--- src/rtl/shift_pkg.sv ---
// Shared types and constants for the sequential shift unit.
package shift_pkg;

    localparam int DEF_WIDTH = 8;

    localparam logic DIR_LEFT  = 1'b0;
    localparam logic DIR_RIGHT = 1'b1;

    typedef enum logic [1:0] {
        IDLE  = 2'd0,
        SHIFT = 2'd1,
        DONE  = 2'd2
    } state_e;

endpackage

--- src/rtl/shift_sequencer_if.sv ---
// Request/response bundle between an operand source and the shift sequencer.
interface shift_sequencer_if #(
    parameter int WIDTH = 8,
    parameter int AW    = $clog2(WIDTH)
);
    logic             start;
    logic [WIDTH-1:0] operand;
    logic [AW-1:0]    amount;
    logic             direction;
    logic             arithmetic;
    logic             rotate;
    logic [WIDTH-1:0] result;
    logic             carry;
    logic             busy;
    logic             done;

    modport master (
        output start, operand, amount, direction, arithmetic, rotate,
        input  result, carry, busy, done
    );

    modport slave (
        input  start, operand, amount, direction, arithmetic, rotate,
        output result, carry, busy, done
    );
endinterface

--- src/rtl/shift_step_1b.sv ---
// Combinational one-bit shift step: left, logical/arithmetic right, and
// rotate when SHIFT_ROTATE_EN is defined.
module shift_step_1b
    import shift_pkg::*;
#(
    parameter int WIDTH = DEF_WIDTH
) (
    input  logic [WIDTH-1:0] data_i,
    input  logic             direction_i,
    input  logic             arithmetic_i,
    input  logic             rotate_i,
    output logic [WIDTH-1:0] data_o,
    output logic             bit_out_o
);
    logic fill;

    always_comb begin
        fill      = 1'b0;
        data_o    = data_i;
        bit_out_o = 1'b0;
        if (direction_i == DIR_LEFT) begin
`ifdef SHIFT_ROTATE_EN
            fill = rotate_i ? data_i[WIDTH-1] : 1'b0;
`endif
            data_o    = {data_i[WIDTH-2:0], fill};
            bit_out_o = data_i[WIDTH-1];
        end else begin
            fill = arithmetic_i & data_i[WIDTH-1];
`ifdef SHIFT_ROTATE_EN
            // Rotate overrides sign fill.
            if (rotate_i) fill = data_i[0];
`endif
            data_o    = {fill, data_i[WIDTH-1:1]};
            bit_out_o = data_i[0];
        end
    end

`ifndef SHIFT_ROTATE_EN
    logic unused_rotate;
    assign unused_rotate = rotate_i;
`endif

endmodule

--- src/rtl/shift_sequencer.sv ---
// Sequencer issuing one-bit shift steps per clock; rotate mode is built only
// when SHIFT_ROTATE_EN is defined.
module shift_sequencer
    import shift_pkg::*;
#(
    parameter int WIDTH = DEF_WIDTH,
    parameter int AW    = $clog2(WIDTH)
) (
    input  logic              clk,
    input  logic              reset,
    shift_sequencer_if.slave  bus
);
    state_e           state_q;
    logic [WIDTH-1:0] work_q;
    logic [WIDTH-1:0] work_d;
    logic [AW-1:0]    cnt_q;
    logic             carry_q;
    logic             carry_d;
    logic             dir_q;
    logic             arith_q;
    logic             rot_q;
    logic             done_q;
    logic             accept;

    assign accept = (state_q != SHIFT) && bus.start;

`ifdef SHIFT_ROTATE_EN
    always_ff @(posedge clk) begin
        if (reset)       rot_q <= 1'b0;
        else if (accept) rot_q <= bus.rotate;
    end
`else
    logic unused_rotate;
    assign unused_rotate = bus.rotate;
    assign rot_q = 1'b0;
`endif

    shift_step_1b #(.WIDTH(WIDTH)) u_step (
        .data_i       (work_q),
        .direction_i  (dir_q),
        .arithmetic_i (arith_q),
        .rotate_i     (rot_q),
        .data_o       (work_d),
        .bit_out_o    (carry_d)
    );

    always_ff @(posedge clk) begin
        if (reset) begin
            state_q <= IDLE;
            work_q  <= '0;
            cnt_q   <= '0;
            carry_q <= 1'b0;
            dir_q   <= DIR_LEFT;
            arith_q <= 1'b0;
            done_q  <= 1'b0;
        end else begin
            done_q <= 1'b0;
            case (state_q)
                IDLE, DONE: begin
                    if (bus.start) begin
                        work_q  <= bus.operand;
                        dir_q   <= bus.direction;
                        arith_q <= bus.arithmetic;
                        cnt_q   <= bus.amount;
                        carry_q <= 1'b0;
                        if (bus.amount != '0) begin
                            state_q <= SHIFT;
                        end else begin
                            state_q <= DONE;
                            done_q  <= 1'b1;
                        end
                    end else begin
                        state_q <= IDLE;
                    end
                end
                SHIFT: begin
                    work_q  <= work_d;
                    carry_q <= carry_d;
                    cnt_q   <= cnt_q - AW'(1);
                    // The step taken with the count at 1 is the last one.
                    if (cnt_q == AW'(1)) begin
                        state_q <= DONE;
                        done_q  <= 1'b1;
                    end
                end
                default: state_q <= IDLE;
            endcase
        end
    end

    // busy also covers the acceptance cycle of a non-zero shift.
    assign bus.busy   = (state_q == SHIFT) || (accept && (bus.amount != '0));
    assign bus.result = work_q;
    assign bus.carry  = carry_q;
    assign bus.done   = done_q;

endmodule

--- src/flat_wrapper.sv ---
// flat-port wrapper written by rule: the top's interface ports become plain ports
module shift_sequencer_flat import shift_pkg::*;
#(
    parameter int WIDTH = DEF_WIDTH,
    parameter int AW    = $clog2(WIDTH)
)
  (clk, reset, bus_start, bus_operand, bus_amount, bus_direction, bus_arithmetic, bus_rotate, bus_result, bus_carry, bus_busy, bus_done);
  shift_sequencer_if #(.WIDTH(WIDTH), .AW(AW)) bus_i ();
  input  logic clk;
  input  logic reset;
  input wire logic [$bits(bus_i.start)-1:0] bus_start;
  input wire logic [$bits(bus_i.operand)-1:0] bus_operand;
  input wire logic [$bits(bus_i.amount)-1:0] bus_amount;
  input wire logic [$bits(bus_i.direction)-1:0] bus_direction;
  input wire logic [$bits(bus_i.arithmetic)-1:0] bus_arithmetic;
  input wire logic [$bits(bus_i.rotate)-1:0] bus_rotate;
  output wire logic [$bits(bus_i.result)-1:0] bus_result;
  output wire logic [$bits(bus_i.carry)-1:0] bus_carry;
  output wire logic [$bits(bus_i.busy)-1:0] bus_busy;
  output wire logic [$bits(bus_i.done)-1:0] bus_done;
  assign bus_i.start = bus_start;
  assign bus_i.operand = bus_operand;
  assign bus_i.amount = bus_amount;
  assign bus_i.direction = bus_direction;
  assign bus_i.arithmetic = bus_arithmetic;
  assign bus_i.rotate = bus_rotate;
  assign bus_result = bus_i.result;
  assign bus_carry = bus_i.carry;
  assign bus_busy = bus_i.busy;
  assign bus_done = bus_i.done;
  shift_sequencer #(.WIDTH(WIDTH), .AW(AW)) u_core (.clk(clk), .reset(reset), .bus(bus_i));
endmodule
--- config.mk ---
export PLATFORM = asap7
export DESIGN_NAME = shift_sequencer_flat
export DESIGN_NICKNAME = d
export VERILOG_FILES = /design/src/rtl/shift_pkg.sv /design/src/rtl/shift_sequencer_if.sv /design/src/rtl/shift_step_1b.sv /design/src/rtl/shift_sequencer.sv /design/src/flat_wrapper.sv
export SDC_FILE = /design/constraint.sdc
export NUM_CORES = 1
export LEC_CHECK = 0
export BUFFER_PORTS_ARGS = -buffer_cell BUFx2_ASAP7_75t_R
export CORE_MARGIN = 1
export CORE_UTILIZATION = 56
export CORNER = TC
export CTS_CLUSTER_SIZE = 40
export DETAILED_ROUTE_END_ITERATION = 10
export PLACE_DENSITY = 0.85
export SLEW_MARGIN = 30
export SYNTH_ARGS = -nofsm -noshare
export SYNTH_HDL_FRONTEND = slang
export SYNTH_HIERARCHICAL = 1
export SYNTH_MINIMUM_KEEP_SIZE = 0
export SYNTH_SLANG_ARGS = --single-unit
--- constraint.sdc ---
# times in ps, capacitances in fF
create_clock -name clk -period 630 [get_ports clk]
set_clock_uncertainty 15 [all_clocks]
set_input_delay 94.5 -clock clk [delete_from_list [all_inputs] [get_ports clk]]
set_output_delay 94.5 -clock clk [all_outputs]
set_load 1 [all_outputs]
--- asap7_excerpts/config.mk ---
# Some lines of asap7/config.mk
# The design's config.mk overrides what is set with ?=.
export DONT_USE_CELLS          = *x1p*_ASAP7* *xp*_ASAP7*
export DONT_USE_CELLS          += SDF* ICG*
export IO_PLACER_H             ?= M4
export IO_PLACER_V             ?= M5
export PLACE_DENSITY ?= 0.60
export MIN_ROUTING_LAYER       ?= M2
export MIN_CLK_ROUTING_LAYER   ?= M4
export MAX_ROUTING_LAYER       ?= M7
--- asap7_excerpts/tech.lef ---
# Some lines of asap7/lef/asap7_tech_1x_201209.lef
LAYER M2
  TYPE ROUTING ;
  DIRECTION HORIZONTAL ;
  WIDTH 0.018 ;
  PITCH 0.045 0.036 ;
END M2
LAYER M3
  TYPE ROUTING ;
  DIRECTION VERTICAL ;
  PITCH 0.036 ;
  WIDTH 0.018 ;
END M3
LAYER M4
  TYPE ROUTING ;
  DIRECTION HORIZONTAL ;
  PITCH 0.048 ;
  WIDTH 0.024 ;
END M4
LAYER M5
  TYPE ROUTING ;
  DIRECTION VERTICAL ;
  PITCH 0.048 ;
  WIDTH 0.024 ;
END M5
LAYER M6
  TYPE ROUTING ;
  DIRECTION HORIZONTAL ;
  PITCH 0.064 ;
  WIDTH 0.032 ;
END M6
LAYER M7
  TYPE ROUTING ;
  DIRECTION VERTICAL ;
  PITCH 0.064 ;
  WIDTH 0.032 ;
  TYPE ROUTING ;
  DIRECTION VERTICAL ;
END M7
# Some lines of asap7/lef/asap7sc7p5t_28_R_1x_220121a.lef
SITE asap7sc7p5t
  CLASS CORE ;
  SIZE 0.054 BY 0.270 ;
END asap7sc7p5t
--- asap7_excerpts/setRC.tcl ---
# Some lines of asap7/setRC.tcl
# Resistance in kohm and capacitance in fF, per um of wire. Final timing uses extracted values instead.
set_layer_rc -layer M2 -resistance 4.62311E-02 -capacitance 1.84542E-01
set_layer_rc -layer M3 -resistance 3.63251E-02 -capacitance 1.53955E-01
set_layer_rc -layer M4 -resistance 2.03083E-02 -capacitance 1.89434E-01
set_layer_rc -layer M5 -resistance 1.93005E-02 -capacitance 1.71593E-01
set_layer_rc -layer M6 -resistance 1.18619E-02 -capacitance 1.76146E-01
set_layer_rc -layer M7 -resistance 1.25311E-02 -capacitance 1.47030E-01
set_wire_rc -signal -resistance 3.23151E-02 -capacitance 1.73323E-01
set_wire_rc -clock -resistance 5.13971E-02 -capacitance 1.44549E-01
--- asap7_excerpts/cells.lib ---
/* Parts of the Liberty data used for synthesis and timing (excerpt, values as in the source). It
   holds, for a selection of cell families, the type with the most total area after synthesis of the
   first run. Some cells of the worst setup path after layout of the first run are included. Delay
   tables are given for some arcs of that path, cut to the rows and columns near its slews and
   loads. Of an arc's conditions, only those that set its delay on the path are kept. Units and
   nominal conditions, the same in each file, are given once. Other cells, attributes and tables are
   omitted. */
/* asap7/lib/NLDM/asap7sc7p5t_AO_RVT_TT_nldm_211120.lib.gz */
library (asap7sc7p5t_AO_RVT_TT_nldm_211120) {
  delay_model : table_lookup;
  capacitive_load_unit (1,ff);
  leakage_power_unit : "1pW";
  time_unit : "1ps";
  voltage_unit : "1V";
  input_threshold_pct_fall : 50;
  input_threshold_pct_rise : 50;
  nom_temperature : 25;
  nom_voltage : 0.7;
  output_threshold_pct_fall : 50;
  output_threshold_pct_rise : 50;
  slew_lower_threshold_pct_fall : 10;
  slew_lower_threshold_pct_rise : 10;
  slew_upper_threshold_pct_fall : 90;
  slew_upper_threshold_pct_rise : 90;
  operating_conditions (PVT_0P7V_25C) {
    process : 1;
    temperature : 25;
    voltage : 0.7;
  }
  lu_table_template (delay_template_7x7_x1) {
    variable_1 : input_net_transition;
    variable_2 : total_output_net_capacitance;
  }
  cell (AO21x1_ASAP7_75t_R) {
    area : 0.08748;
    pin (Y) {
      direction : output;
      function : "(A1 * A2) + (B)";
      timing () {
        related_pin : "B";
        timing_sense : positive_unate;
        timing_type : combinational;
        when : "(!A1 * A2)";
        cell_fall (delay_template_7x7_x1) {
          index_1 ("10, 20");
          index_2 ("0.72, 1.44");
          values ( \
            "22.0584, 25.1099", \
            "24.6174, 27.6486" \
          );
        }
      }
    }
    pin (A1) {
      direction : input;
      capacitance : 0.556025;
    }
    pin (A2) {
      direction : input;
      capacitance : 0.57002;
    }
    pin (B) {
      direction : input;
      capacitance : 0.570737;
    }
  }
  cell (AO221x1_ASAP7_75t_R) {
    area : 0.1458;
    leakage_power () {
      value : 116.07;
    }
    pin (Y) {
      direction : output;
      function : "(A1 * A2) + (B1 * B2) + (C)";
    }
    pin (A1) {
      direction : input;
      capacitance : 0.47191;
    }
    pin (A2) {
      direction : input;
      capacitance : 0.437606;
    }
    pin (B1) {
      direction : input;
      capacitance : 0.517836;
    }
    pin (B2) {
      direction : input;
      capacitance : 0.484954;
    }
    pin (C) {
      direction : input;
      capacitance : 0.481658;
    }
  }
}
/* asap7/lib/NLDM/asap7sc7p5t_INVBUF_RVT_TT_nldm_220122.lib.gz */
library (asap7sc7p5t_INVBUF_RVT_TT_nldm_211120) {
  lu_table_template (delay_template_7x7_x1) {
    variable_1 : input_net_transition;
    variable_2 : total_output_net_capacitance;
  }
  cell (BUFx2_ASAP7_75t_R) {
    area : 0.0729;
    pin (Y) {
      direction : output;
      function : "A";
      timing () {
        related_pin : "A";
        timing_sense : positive_unate;
        timing_type : combinational;
        cell_fall (delay_template_7x7_x1) {
          index_1 ("5, 10");
          index_2 ("1.44, 2.88");
          values ( \
            "18.469, 21.5177", \
            "20.1543, 23.2247" \
          );
        }
      }
    }
    pin (A) {
      direction : input;
      capacitance : 0.534279;
    }
  }
  cell (INVx1_ASAP7_75t_R) {
    area : 0.04374;
    leakage_power () {
      value : 51.1588;
    }
    pin (Y) {
      direction : output;
      function : "!A";
    }
    pin (A) {
      direction : input;
      capacitance : 0.619928;
    }
  }
  cell (INVx8_ASAP7_75t_R) {
    area : 0.1458;
    pin (Y) {
      direction : output;
      function : "!A";
      timing () {
        related_pin : "A";
        timing_sense : negative_unate;
        timing_type : combinational;
        cell_fall (delay_template_7x7_x1) {
          index_1 ("80, 160");
          index_2 ("5.76, 11.52");
          values ( \
            "16.8451, 23.3935", \
            "21.7351, 30.5408" \
          );
        }
      }
    }
    pin (A) {
      direction : input;
      capacitance : 4.61057;
    }
  }
}
/* asap7/lib/NLDM/asap7sc7p5t_OA_RVT_TT_nldm_211120.lib.gz */
library (asap7sc7p5t_OA_RVT_TT_nldm_211120) {
  cell (OA211x2_ASAP7_75t_R) {
    area : 0.11664;
    leakage_power () {
      value : 158.446;
    }
    pin (Y) {
      direction : output;
      function : "(A1 * B * C) + (A2 * B * C)";
    }
    pin (A1) {
      direction : input;
      capacitance : 0.488092;
    }
    pin (A2) {
      direction : input;
      capacitance : 0.516908;
    }
    pin (B) {
      direction : input;
      capacitance : 0.393812;
    }
    pin (C) {
      direction : input;
      capacitance : 0.404454;
    }
  }
}
/* asap7/lib/NLDM/asap7sc7p5t_SEQ_RVT_TT_nldm_220123.lib */
library (asap7sc7p5t_SEQ_RVT_TT_nldm_220123) {
  lu_table_template (delay_template_7x7) {
    variable_1 : input_net_transition;
    variable_2 : total_output_net_capacitance;
  }
  cell (DFFHQNx1_ASAP7_75t_R) {
    area : 0.2916;
    leakage_power () {
      value : 229.737;
    }
    pin (QN) {
      direction : output;
      function : "IQN";
      timing () {
        related_pin : "CLK";
        timing_sense : non_unate;
        timing_type : rising_edge;
        cell_rise (delay_template_7x7) {
          index_1 ("10, 20, 40");
          index_2 ("2.88, 5.76, 11.52");
          values ( \
            "61.4278, 74.7336, 98.3684", \
            "64.6866, 77.9935, 101.628", \
            "70.0953, 83.3979, 107.046" \
          );
        }
      }
    }
    pin (CLK) {
      direction : input;
      capacitance : 0.474736;
    }
    pin (D) {
      direction : input;
      capacitance : 0.558822;
    }
    ff (IQN,IQNN) {
      clocked_on : "CLK";
      next_state : "!D";
    }
  }
}
/* asap7/lib/NLDM/asap7sc7p5t_SIMPLE_RVT_TT_nldm_211120.lib.gz */
library (asap7sc7p5t_SIMPLE_RVT_TT_nldm_211120) {
  lu_table_template (delay_template_7x7_x1) {
    variable_1 : input_net_transition;
    variable_2 : total_output_net_capacitance;
  }
  cell (AND2x4_ASAP7_75t_R) {
    area : 0.1458;
    pin (Y) {
      direction : output;
      function : "(A * B)";
      timing () {
        related_pin : "B";
        timing_sense : positive_unate;
        timing_type : combinational;
        cell_fall (delay_template_7x7_x1) {
          index_1 ("20, 40");
          index_2 ("2.88, 5.76");
          values ( \
            "23.5853, 26.6441", \
            "29.9107, 33.0329" \
          );
        }
      }
    }
    pin (A) {
      direction : input;
      capacitance : 1.02282;
    }
    pin (B) {
      direction : input;
      capacitance : 0.986417;
    }
  }
  cell (AND3x1_ASAP7_75t_R) {
    area : 0.08748;
    leakage_power () {
      value : 100.76;
    }
    pin (Y) {
      direction : output;
      function : "(A * B * C)";
    }
    pin (A) {
      direction : input;
      capacitance : 0.589755;
    }
    pin (B) {
      direction : input;
      capacitance : 0.553015;
    }
    pin (C) {
      direction : input;
      capacitance : 0.55229;
    }
  }
}
Yosys cells after proc, flatten, opt, wreduce, memory -nomap -nowiden --
Index checks and enable logic that the tools add are counted.
Cells by class: add/sub/neg operators 1, equal/unequal tests 6, muxes and demuxes 16, bitwise operators 1, reductions and logical operators 9
Operator list (number):
- 2-to-1 mux 8 bit | 2
- case mux 8 bit (2 select lines) | 1
- 2-to-1 mux 2 bit | 3
- case mux 3 bit (2 select lines) | 1
- 2-to-1 mux 1 bit | 5
- inequality test 2 x 1 -> 1 bit (second input constant) | 2
- case mux 1 bit (2 select lines) | 2
- case mux 2 bit (2 select lines) | 1
- AND reduction 2 bit | 2
- equality test 3 x 1 -> 1 bit (second input constant) | 1
- 2-to-1 mux 3 bit | 1
- nonzero test 3 bit | 1
- subtractor 3 x 1 -> 3 bit (second input constant) | 1
- equality test 2 x 1 -> 1 bit (second input constant) | 1
- equality test 2 bit (second input constant) | 1
- logical AND 1 bit | 2
- logical NOT 2 bit | 1
- inequality test 2 bit (second input constant) | 1
- nonzero test 2 bit | 1
- OR reduction 2 bit | 1
- bitwise AND 1 bit | 1
- logical OR 1 bit | 1
Storage, ports and cells: register bits after elaboration 17, input bits 17, logic and storage cells 40

Longest topological paths before layout --
Gate-level depths: netlist of the first run.
depth after elaboration 4, depth in mapped cells 6, mapped depth without buffers 6

Cells and area by module --
The synthesis of the first run kept the hierarchy.
By module, submodules not included:
- shift_sequencer | instances 1, cells each 97, area each 12.976 um2, sequential area each 4.957 um2
- shift_step_1b | instances 1, cells each 17, area each 1.677 um2, sequential area each 0.000 um2

Worst setup path after synthesis of the first run --
No wires, ideal clock.
kind input -> output, start in bus_amount[2], end out bus_busy, data arrival time 149.4 ps, slack 371.1 ps, stages 2, path through OR3x1 -> AO21x1
On the way: word-level cells in the longest chain between the ends 3
Ends and longest elaborated chain:
- start: declaration | line flat_wrapper.sv:13 | input wire logic [$bits(bus_i.amount)-1:0] bus_amount;
- nonzero test 3 bit | line shift_sequencer.sv:92 | assign bus.busy = (state_q == SHIFT) || (accept && (bus.amount != '0));
- logical AND 1 bit | line shift_sequencer.sv:92
- logical OR 1 bit | line shift_sequencer.sv:92
- end: declaration | line flat_wrapper.sv:19 | output wire logic [$bits(bus_i.busy)-1:0] bus_busy;
No other way between the ends.

Final worst setup path of the first run --
start reg u_core.state_q[0], end out bus_busy
On the way: word-level cells in the longest chain between the ends 4
Ends and longest elaborated chain:
- start: declaration | line shift_sequencer.sv:13 | state_e state_q;
- start signal: assignment | line shift_sequencer.sv:49 | state_q <= IDLE;
- start signal: assignment | line shift_sequencer.sv:67 | state_q <= SHIFT;
- start signal: assignment | line shift_sequencer.sv:69 | state_q <= DONE;
- inequality test 2 x 1 -> 1 bit | line shift_sequencer.sv:25 | assign accept = (state_q != SHIFT) && bus.start;
- logical AND 1 bit | line shift_sequencer.sv:25
- logical AND 1 bit | line shift_sequencer.sv:92
- logical OR 1 bit * | line shift_sequencer.sv:92
Every way passes the cells marked *; elsewhere a longest branch is shown, timed or not.

Cells and area after synthesis of the first run, for the excerpt's cell types --
Instances and area:
- DFFHQNx1 | number 17, area 4.957 um2
- OA211x2 | number 10, area 1.166 um2
- AO221x1 | number 7, area 1.021 um2
- AND3x1 | number 10, area 0.875 um2
- INVx1 | number 14, area 0.612 um2
- AND2x4 | number 2, area 0.292 um2
- AO21x1 | number 3, area 0.262 um2
- INVx8 | number 1, area 0.146 um2
- BUFx2 | number 1, area 0.073 um2
- types not in the excerpt (18) | number 49, area 5.249 um2
- total | number 114, area 14.653 um2

Worst setup path after layout of the first run, arc by arc --
Loads are pin plus wire capacitance. Wire resistance can move a delay away from a plain table lookup.
Start of the path: kind register -> output, launch clock arrival 44.6 ps
Arcs:
- DFFHQNx1 | pins CLK to QN, edge in and out rise to rise, wire delay to the input 0.0 ps, input slew 30.8 ps, fanout 10, output load 10.61 fF, arc delay 100.4 ps
- INVx8 | pins A to Y, edge in and out rise to fall, wire delay to the input 0.6 ps, input slew 106.0 ps, fanout 12, output load 10.60 fF, arc delay 23.7 ps
- AND2x4 | pins B to Y, edge in and out fall to fall, wire delay to the input 1.3 ps, input slew 32.9 ps, fanout 4, output load 2.76 fF, arc delay 27.5 ps
- AO21x1 | pins B to Y, edge in and out fall to fall, wire delay to the input 0.2 ps, input slew 12.4 ps, fanout 1, output load 0.69 fF, arc delay 22.5 ps
- BUFx2 | pins A to Y, edge in and out fall to fall, wire delay to the input 0.1 ps, input slew 9.9 ps, fanout 1, output load 1.15 fF, arc delay 19.5 ps
At the end point: data arrival time 240.5 ps, required time 520.5 ps, slack 280.0 ps

==> out/results.tsv, run 1 <==
metric	value	unit
clock_sinks	17	
core	24.7	sq um
grt_setup_unrepaired	false	
cts_resized	0	
total_power	0.0809	mW
port_buffers	26	
track_usage	0.0699	
vdd_ir_drop_max	1.95	mV
cp.required	521	ps
dieArea	50.6	sq um
finalHoldViolCount	0	
period_needed	350	ps
rr_startpoint	u_core/state_q[0]	
drv_slew	0	
synth_area_leaders	DFFHQNx1 (34%), OA211x2 (8.0%), AO221x1 (7.0%), OA21x2 (6.3%), AND3x1 (6.0%)	
crit_type	reg2out	
clk_pin_slew	31	ps
yosysTopAreaCell	DFFHQNx1	
timing.rr.end	u_core/dir_q	
yosys_most_used_dff	DFFHQNx1	
worstSetupStartpoint	u_core/state_q[0]	
startpoint_type	register	
endpoint	bus_busy	
hpwl	200	um
ant_nets	0	
cp.arrival	240	ps
r2r_cells	3	
chipHeight	7.12	um
fmax	2.86	GHz
tritoncts	built	
grt_overflow	0	
route.detailed.wl_per_inst	1.58	um
route.detailed.drc	0	
final_layout_size_suffix_gt1_frac	0.544	
grt_pass1_wl	454	um
fin_tns_setup	0	ps
clock_latency	45	ps
avgSynthCellArea	0.129	sq um
ys_seq_area_frac	0.338	
cts_inserted_buffers	3	
die_w	7.12	um
status	finished, final reports clean	
post-synth-top-count-cell	DFFHQNx1	
row_count	18	
finalNetCount	154	
synth_area	14.7	sq um
hp-class	in2reg	
grt_pass1_vias	1106	
path_max_fanout	12	
worstSetupEndpointType	output port	
avgViaCountPerCell	6.37	
clk_path_buf_depth	2	
synth_common_cells	DFFHQNx1 (17), INVx1 (14), AND3x1 (10), OA211x2 (10)	
gp_congestion	0.460	
fin_crit_sh	0.556	
timing.max_cap.violations	0	
initial_core_util	0.594	
cts_hold_buffers	0	
ys_async_sr_fraction	0	
vias	1096	
pin_count	28	
grt_max_degree	16	
h-tree-depth	1	
tightest_slew	117	ps
synth_cells	114	
first_pass_iters	4	
area_growth	14.7	%
drtIter0Drc	31	
diodes	0	
clock-root-buffer	BUFx2	
regToRegSetupSlack	359	ps
ys_seq_elements	17	
ys_warn_count	34	
drt_wl_total	271	um
synth_top_cell_area_share	0.338	
p_leak	14.2	nW
p_per_area	4810	nW/um^2
synth.distinct_cells	27	
cts_setup_buffers	0	
max_slew_margin	0.634	
setup_viol_count_final	0	
==> state kept, by name (all words and copies together), names as in the netlist <==
signal and cells:
u_core/cnt_q 3, u_core/bus.carry 1, u_core/arith_q 1, u_core/bus.result 8
u_core/state_q 2, u_core/bus.done 1, u_core/dir_q 1
==> layout by cell type (no fill, tap or decap), drive strengths merged <==
cell type,Yosys,routed
AO22,1,1
AND2,11,11
OR3,3,3
INV,16,16
NAND2,5,5
BUF,7,30
OA33,1,1
NOR3,2,2
OA211,10,10
DFFHQN,17,17
AND4,1,1
OA21,9,9
AO221,7,7
OR2,2,2
AOI21,1,1
AND3,10,10
AO21,10,10
==> power by group <==
part / total [mW] / internal (mW) / switching (mW)
Combinational: 0.0252 / 0.0137 / 0.0115
Sequential: 0.0387 / 0.0360 / 0.00268
Clock: 0.0169 / 0.00649 / 0.0104
Total: 0.0809 / 0.0562 / 0.0246
==> critical path: stages (launching register included) <==
cell and delay [ps]:
DFFHQNx1 100, INVx8 24, AND2x4 27, AO21x1 23, BUFx2 19
==> layout make-up <==
class	instances	area (sq um)
Inverter	16	0.816
Multi-Input combinational cell	73	7.80
Fill cell	152	7.86
Clock buffer	4	0.292
Tap cell	36	1.05
Timing Repair Buffer	26	1.90
Sequential cell	17	4.96
==> worst min path at each step <==
stage / to / from / slack (ps) / depth (start not counted)
after floorplan: u_core/cnt_q[2] / u_core/cnt_q[2] / 52 / 2
after global placement: u_core/cnt_q[2] / u_core/cnt_q[2] / 54 / 2
after detailed placement: u_core/cnt_q[2] / u_core/cnt_q[2] / 55 / 2
after CTS: u_core/cnt_q[2] / reset / 46 / 2
after global routing: u_core/cnt_q[2] / reset / 44 / 2
final: u_core/cnt_q[2] / reset / 46 / 2
==> cells by family after synthesis <==
family          count (synthesis)  share of synthesized area
other cells                     1                    0.00299
flops                          17                      0.338
simple gates                   34                      0.226
buf+inv                        23                      0.126
compound gates                 39                      0.306
==> metal layers <==
| metal | global-route usage | vias to the layer above | wire (um) |
|---|---|---|---|
| M1 | - | 445 | - |
| M4 | 0.0267 | 21 | 26 |
| M5 | 0.0290 | 0 | 15 |
| M6 | 0 | 0 | 0 |
| M3 | 0.143 | 81 | 129 |
| M2 | 0.142 | 549 | 100 |
| M7 | 0 | - | 0 |
==> per-stage QoR <==
stage               area, sq um   util  instances  hold WS, ps  setup WS [ps]
floorplan                  14.6      -        113         52.4            371
global placement           16.5  0.670        168         54.4            331
detailed placement         16.5  0.670        168         55.1            330
CTS                        16.8  0.681        172         45.9            281
global route               16.8  0.681        172         44.4            273
finish                     16.8  0.681        172         46.0            280
Power figures use the tool's default switching activity.
==> run 2: changes to the inputs <==
--- a/config.mk
+++ b/config.mk
@@ -7,11 +7,11 @@
 export LEC_CHECK = 0
 export BUFFER_PORTS_ARGS = -buffer_cell BUFx2_ASAP7_75t_R
 export CORE_MARGIN = 1
-export CORE_UTILIZATION = 56
+export CORE_UTILIZATION = 48
 export CORNER = TC
 export CTS_CLUSTER_SIZE = 40
 export DETAILED_ROUTE_END_ITERATION = 10
-export PLACE_DENSITY = 0.85
+export PLACE_DENSITY = 0.77
 export SLEW_MARGIN = 30
 export SYNTH_ARGS = -nofsm -noshare
 export SYNTH_HDL_FRONTEND = slang
==> constraint.sdc (replaced) <==
# times in ps, capacitances in fF
create_clock -name clk -period 310 [get_ports clk]
set_clock_uncertainty 15 [all_clocks]
set_input_delay 46.5 -clock clk [delete_from_list [all_inputs] [get_ports clk]]
set_output_delay 46.5 -clock clk [all_outputs]
set_load 1 [all_outputs]
==> run 2 against run 1 <==
Against the previous run:
- combinational power rose by 110%
- register-to-register slack got worse by 300 ps
- total power rose by 100%
==> out/results.tsv, run 2 (synthesis gave the netlist of run 1 again) <==
metric	value	unit	change
initial_core_util	0.498		was 0.594
route.detailed.wl_per_inst	1.43	um	was 1.58 um
maxUsedRoutingLayer	M5		unchanged
vias	1086		was 1096
p_per_area	9570	nW/um^2	was 4810 nW/um^2
wl_m3	113	um	was 129 um
dieArea	56.6	sq um	was 50.6 sq um
final_cell_mix	BUFx2 (31), DFFHQNx1 (17), INVx1 (14)		was BUFx2 (30), DFFHQNx1 (17), INVx1 (14)
period_needed	285	ps	
h-tree-depth	1		unchanged
clock_latency	45	ps	about the same
fin_tns_setup	0	ps	unchanged
cts_inserted_buffers	3		unchanged
drt_wl_total	255	um	was 271 um
grt_pass1_wl	438	um	was 454 um
hpwl	187	um	was 200 um
fmax	3.51	GHz	
path_cells	AND2x4, AO21x1, BUFx2		was INVx8, AND2x4, AO21x1, BUFx2
cp_top_family	flip-flops		unchanged
area_growth	16.6	%	was 14.7%
finalHoldViolCount	0		unchanged
chipHeight	7.53	um	was 7.12 um
finalNetCount	156		was 154
startpoint_type	register		unchanged
p_leak	14.4	nW	was 14.2 nW
final_common_cell	BUFx2		unchanged
max_slew_margin	0.665		was 0.634
drtIter0Drc	26		was 31
cp_num_buf_inv	1		was 2
grt_overflow	0		unchanged
tightest_slew	107	ps	was 117 ps
clk_pin_slew	28	ps	was 31 ps
worst_slack	25.3	ps	was 280 ps
largest_register_ffs	8		unchanged
design_area	17.1	sq um	was 16.8 sq um
route.detailed.drc	0		unchanged
wl_m4	23	um	was 26 um
setup_viol_count_final	0		unchanged
tritoncts	built		unchanged
fin_crit_sh	0.918		
worstSetupEndpointType	output port		unchanged
path_max_fanout	12		unchanged
grt_pass1_vias	1075		was 1106
vdd_ir_drop_max	3.99	mV	was 1.95 mV
hp-class	in2reg		unchanged
track_usage	0.0579		was 0.0699
cp.arrival	223	ps	was 240 ps
cts_resized	0		unchanged
ant_nets	0		unchanged
avgViaCountPerCell	6.10		was 6.37
final_layout_size_suffix_gt1_frac	0.551		was 0.544
status	finished, final reports clean		unchanged
total_power	0.164	mW	was 0.0809 mW
worst_path_max_delay_cell	DFFHQNx1		unchanged
grt_max_degree	16		unchanged
timing.max_cap.violations	0		unchanged
clock-root-buffer	BUFx2		unchanged
row_count	20		was 18
max_stage_delay	94	ps	was 100 ps
wl_m2	108	um	was 100 um
gp_congestion	0.498		was 0.460
grt_setup_unrepaired	false		unchanged
crit_type	reg2out		unchanged
place_worst_setup_slack	65.9	ps	was 330 ps
diodes	0		unchanged
drv_slew	0		unchanged
port_buffers	26		unchanged
clock_sinks	17		unchanged
cts_hold_buffers	1		was 0
cp.required	249	ps	was 521 ps
die_w	7.53	um	was 7.12 um
cts_setup_buffers	0		unchanged
clk_path_buf_depth	2		unchanged
core	29.5	sq um	was 24.7 sq um
placed_area	16.7	sq um	was 16.5 sq um
pin_count	28		unchanged
first_pass_iters	3		was 4
-- run 2: cell types whose count changed in the layout (fill, tap and decap cells not counted) --
| cell | before | now |
|---|---|---|
| BUFx3 | 0 | 1 |
| BUFx2 | 30 | 31 |
-- run 2: final timing paths --
check	slack [ps]	endpoint	startpoint	cells past startpoint
setup reg to reg	64	u_core/bus.result[1]	u_core/dir_q	6
setup / recovery	25	bus_busy	u_core/state_q[1]	3
hold reg to reg	56	u_core/cnt_q[2]	u_core/cnt_q[2]	2
hold / removal	10	u_core/cnt_q[2]	bus_amount[2]	3
-- run 2: worst reg2reg max path: cells and delay by family, from the launching register on --
kind	cells	stage delay, ps
simple gates	1	16
compound gates	3	97
buf+inv	2	66
flops	1	52
-- run 2: stage by stage --
stage	hold slack, ps	util	instances
final	9.52	0.580	178
after global routing	8.23	0.580	178
after CTS	9.11	0.580	178
after detailed placement	50.8	0.568	173
after global placement	50.2	0.568	173
after floorplan	26.2	-	113
-- run 2: power by group --
part	internal (mW)	leakage (nW)	switching, mW
clock network	0.0132	0.273	0.0203
registers	0.0733	3.84	0.00406
logic	0.0284	10.3	0.0244
total	0.115	14.4	0.0487
-- run 2: area by class of cell --
class	count	area [sq um]
inverters	16	0.816
repair buffers	28	2.06
multi-input cells	73	7.80
flip-flops and latches	17	4.96
well taps	40	1.17
clock buffers	4	0.292
fillers	168	12.4
-- run 2: routing by layer --
layer	up-vias	global-route usage
M1	449	-
M4	14	0.0266
M7	-	0
M2	562	0.126
M6	0	0
M3	61	0.109
M5	0	0.0235
==> run 3: changes to the inputs <==
--- a/config.mk
+++ b/config.mk
@@ -7,11 +7,11 @@
 export LEC_CHECK = 0
 export BUFFER_PORTS_ARGS = -buffer_cell BUFx2_ASAP7_75t_R
 export CORE_MARGIN = 1
-export CORE_UTILIZATION = 48
+export CORE_UTILIZATION = 35
 export CORNER = TC
 export CTS_CLUSTER_SIZE = 40
 export DETAILED_ROUTE_END_ITERATION = 10
-export PLACE_DENSITY = 0.77
+export PLACE_DENSITY = 0.59
 export SLEW_MARGIN = 30
 export SYNTH_ARGS = -nofsm -noshare
 export SYNTH_HDL_FRONTEND = slang
==> constraint.sdc (replaced) <==
# times in ps, capacitances in fF
create_clock -name clk -period 280 [get_ports clk]
set_clock_uncertainty 15 [all_clocks]
set_input_delay 42 -clock clk [delete_from_list [all_inputs] [get_ports clk]]
set_output_delay 42 -clock clk [all_outputs]
set_load 1 [all_outputs]
==> run 3 against run 2 <==
Against the previous run:
- sequential share of layout area decreased by 0.94 points
- sequential power increased by 12%
- non-clock buffer count increased by 5
- worst setup slack got worse by 9.5 ps
- via count increased by 2.1%
- combinational power increased by 16%
- critical path depth increased by 1
- critical path type unchanged
- largest power group unchanged
==> out/results.tsv, run 3 (synthesis gave the netlist of run 1 again) <==
metric	value	unit	change
wl_m3	125	um	was 113 um
netSwitchingFraction	0.299		was 0.298
route.detailed.drc	0		unchanged
clock_latency	45	ps	about the same
fin_tns_setup	0	ps	unchanged
placed_area	17.0	sq um	was 16.7 sq um
track_usage	0.0521		was 0.0579
crit_type	reg2out		unchanged
p_leak	15.2	nW	was 14.4 nW
startpoint_type	register		unchanged
final_cell_mix	BUFx2 (31), DFFHQNx1 (16), INVx1 (14)		was BUFx2 (31), DFFHQNx1 (17), INVx1 (14)
initial_core_util	0.367		was 0.498
largest_register_ffs	8		unchanged
max_slew_margin	0.663		was 0.665
clock-root-buffer	BUFx2		unchanged
p_seq_frac	0.466		was 0.473
dieArea	71.7	sq um	was 56.6 sq um
tritoncts	built		unchanged
grt_pass1_wl	463	um	was 438 um
fin_crit_sh	0.944		
port_buffers	26		unchanged
worstSetupEndpointType	output port		unchanged
grt_setup_unrepaired	false		unchanged
fmax	3.78	GHz	
die_w	8.47	um	was 7.53 um
grt_overflow	0		unchanged
chipHeight	8.47	um	was 7.53 um
p_per_area	10400	nW/um^2	was 9570 nW/um^2
grt_max_degree	16		unchanged
clk_pin_slew	30	ps	was 28 ps
vdd_ir_drop_max	2.75	mV	was 3.99 mV
clk_path_buf_depth	2		unchanged
fin_util	0.444		was 0.580
hpwl	207	um	was 187 um
final_layout_size_suffix_gt1_frac	0.573		was 0.551
clock_sinks	17		unchanged
drt_wl_total	284	um	was 255 um
setup_viol_count_final	0		unchanged
cts_inserted_buffers	3		unchanged
drv_slew	0		unchanged
avgViaCountPerCell	5.87		was 6.10
area_growth	20.9	%	was 16.6%
pin_count	28		unchanged
wl_m2	120	um	was 108 um
drtIter0Drc	62		was 26
first_pass_iters	3		unchanged
period_needed	264	ps	
timing.max_cap.violations	0		unchanged
hp-class	in2reg		unchanged
design_area	17.7	sq um	was 17.1 sq um
vias	1109		was 1086
gp_congestion	0.467		was 0.498
wl_m4	25	um	was 23 um
cp.arrival	207	ps	was 223 ps
core	39.9	sq um	was 29.5 sq um
tightest_slew	108	ps	was 107 ps
route.detailed.wl_per_inst	1.50	um	was 1.43 um
row_count	23		was 20
cp.required	223	ps	was 249 ps
finalHoldViolCount	0		unchanged
status	finished, final reports clean		unchanged
ant_nets	0		unchanged
grt_pass1_vias	1090		was 1075
path_max_fanout	7		was 12
switching_power	0.0553	mW	was 0.0487 mW
p_int	0.130	mW	was 0.115 mW
h-tree-depth	1		unchanged
diodes	0		unchanged
p_comb_frac	0.330		was 0.323
clockPowerShare	0.204		about the same
finalNetCount	161		was 156
final_common_cell	BUFx2		unchanged
==> run 3: layout make-up <==
cell class	count	area (sq um)
multi-input cells	73	7.80
fillers	232	22.2
inverters	16	0.816
well taps	46	1.34
clock buffers	4	0.292
flip-flops and latches	17	4.97
repair buffers	33	2.49
==> run 3: power groups by stage <==
stage          sequential [mW]  combinational, mW  clock, mW
5_1_grt                 0.0866             0.0643     0.0411
2_1_floorplan           0.0876             0.0526          0
4_1_cts                 0.0863             0.0592     0.0383
6_report                0.0862             0.0611     0.0377
3_3_place_gp            0.0891             0.0588          0
3_5_place_dp            0.0892             0.0587          0
==> run 3: routing by layer <==
layer,vias up,track usage,part of all wire
M7,-,0,0
M1,459,-,-
M2,576,0.114,0.42
M5,0,0.0202,0.046
M6,0,0,0
M4,15,0.0234,0.088
M3,59,0.0977,0.44
==> run 3: path summary, 6_finish.rpt <==
kind | startpoint | end | slack (ps) | depth (start not counted)
setup / recovery | u_core/state_q[0] | bus_busy | 16 | 4
hold / removal | bus_amount[2] | u_core/cnt_q[2] | 4 | 3
setup reg to reg | u_core/state_q[0] | u_core/cnt_q[0] | 20 | 4
hold reg to reg | u_core/cnt_q[2] | u_core/cnt_q[2] | 56 | 2
==> run 3: critical path: stages, from the launching register on <==
cell,delay (ps)
DFFHQNx2,83
INVx8,14
AND2x4,22
AO21x1,22
BUFx2,20
==> run 3: stage by stage <==
stage,power (mW),instances,setup WS (ps),hold slack (ps)
6_report,0.185,189,15.8,3.98
5_1_grt,0.192,189,7.05,1.86
4_1_cts,0.184,185,7.80,4.60
3_5_place_dp,0.148,180,18.4,46.9
3_3_place_gp,0.148,180,17.0,45.0
2_1_floorplan,0.140,113,50.3,21.7
==> run 3: what timing repair did <==
| action | in CTS | in global routing |
|---|---|---|
| hold buffers | 1 | 0 |
| resized for setup | 1 | 0 |
| hold endpoints to repair | 3 | 0 |
| setup buffers | 0 | 4 |
| endpoints found under the setup margin | 1 | 1 |
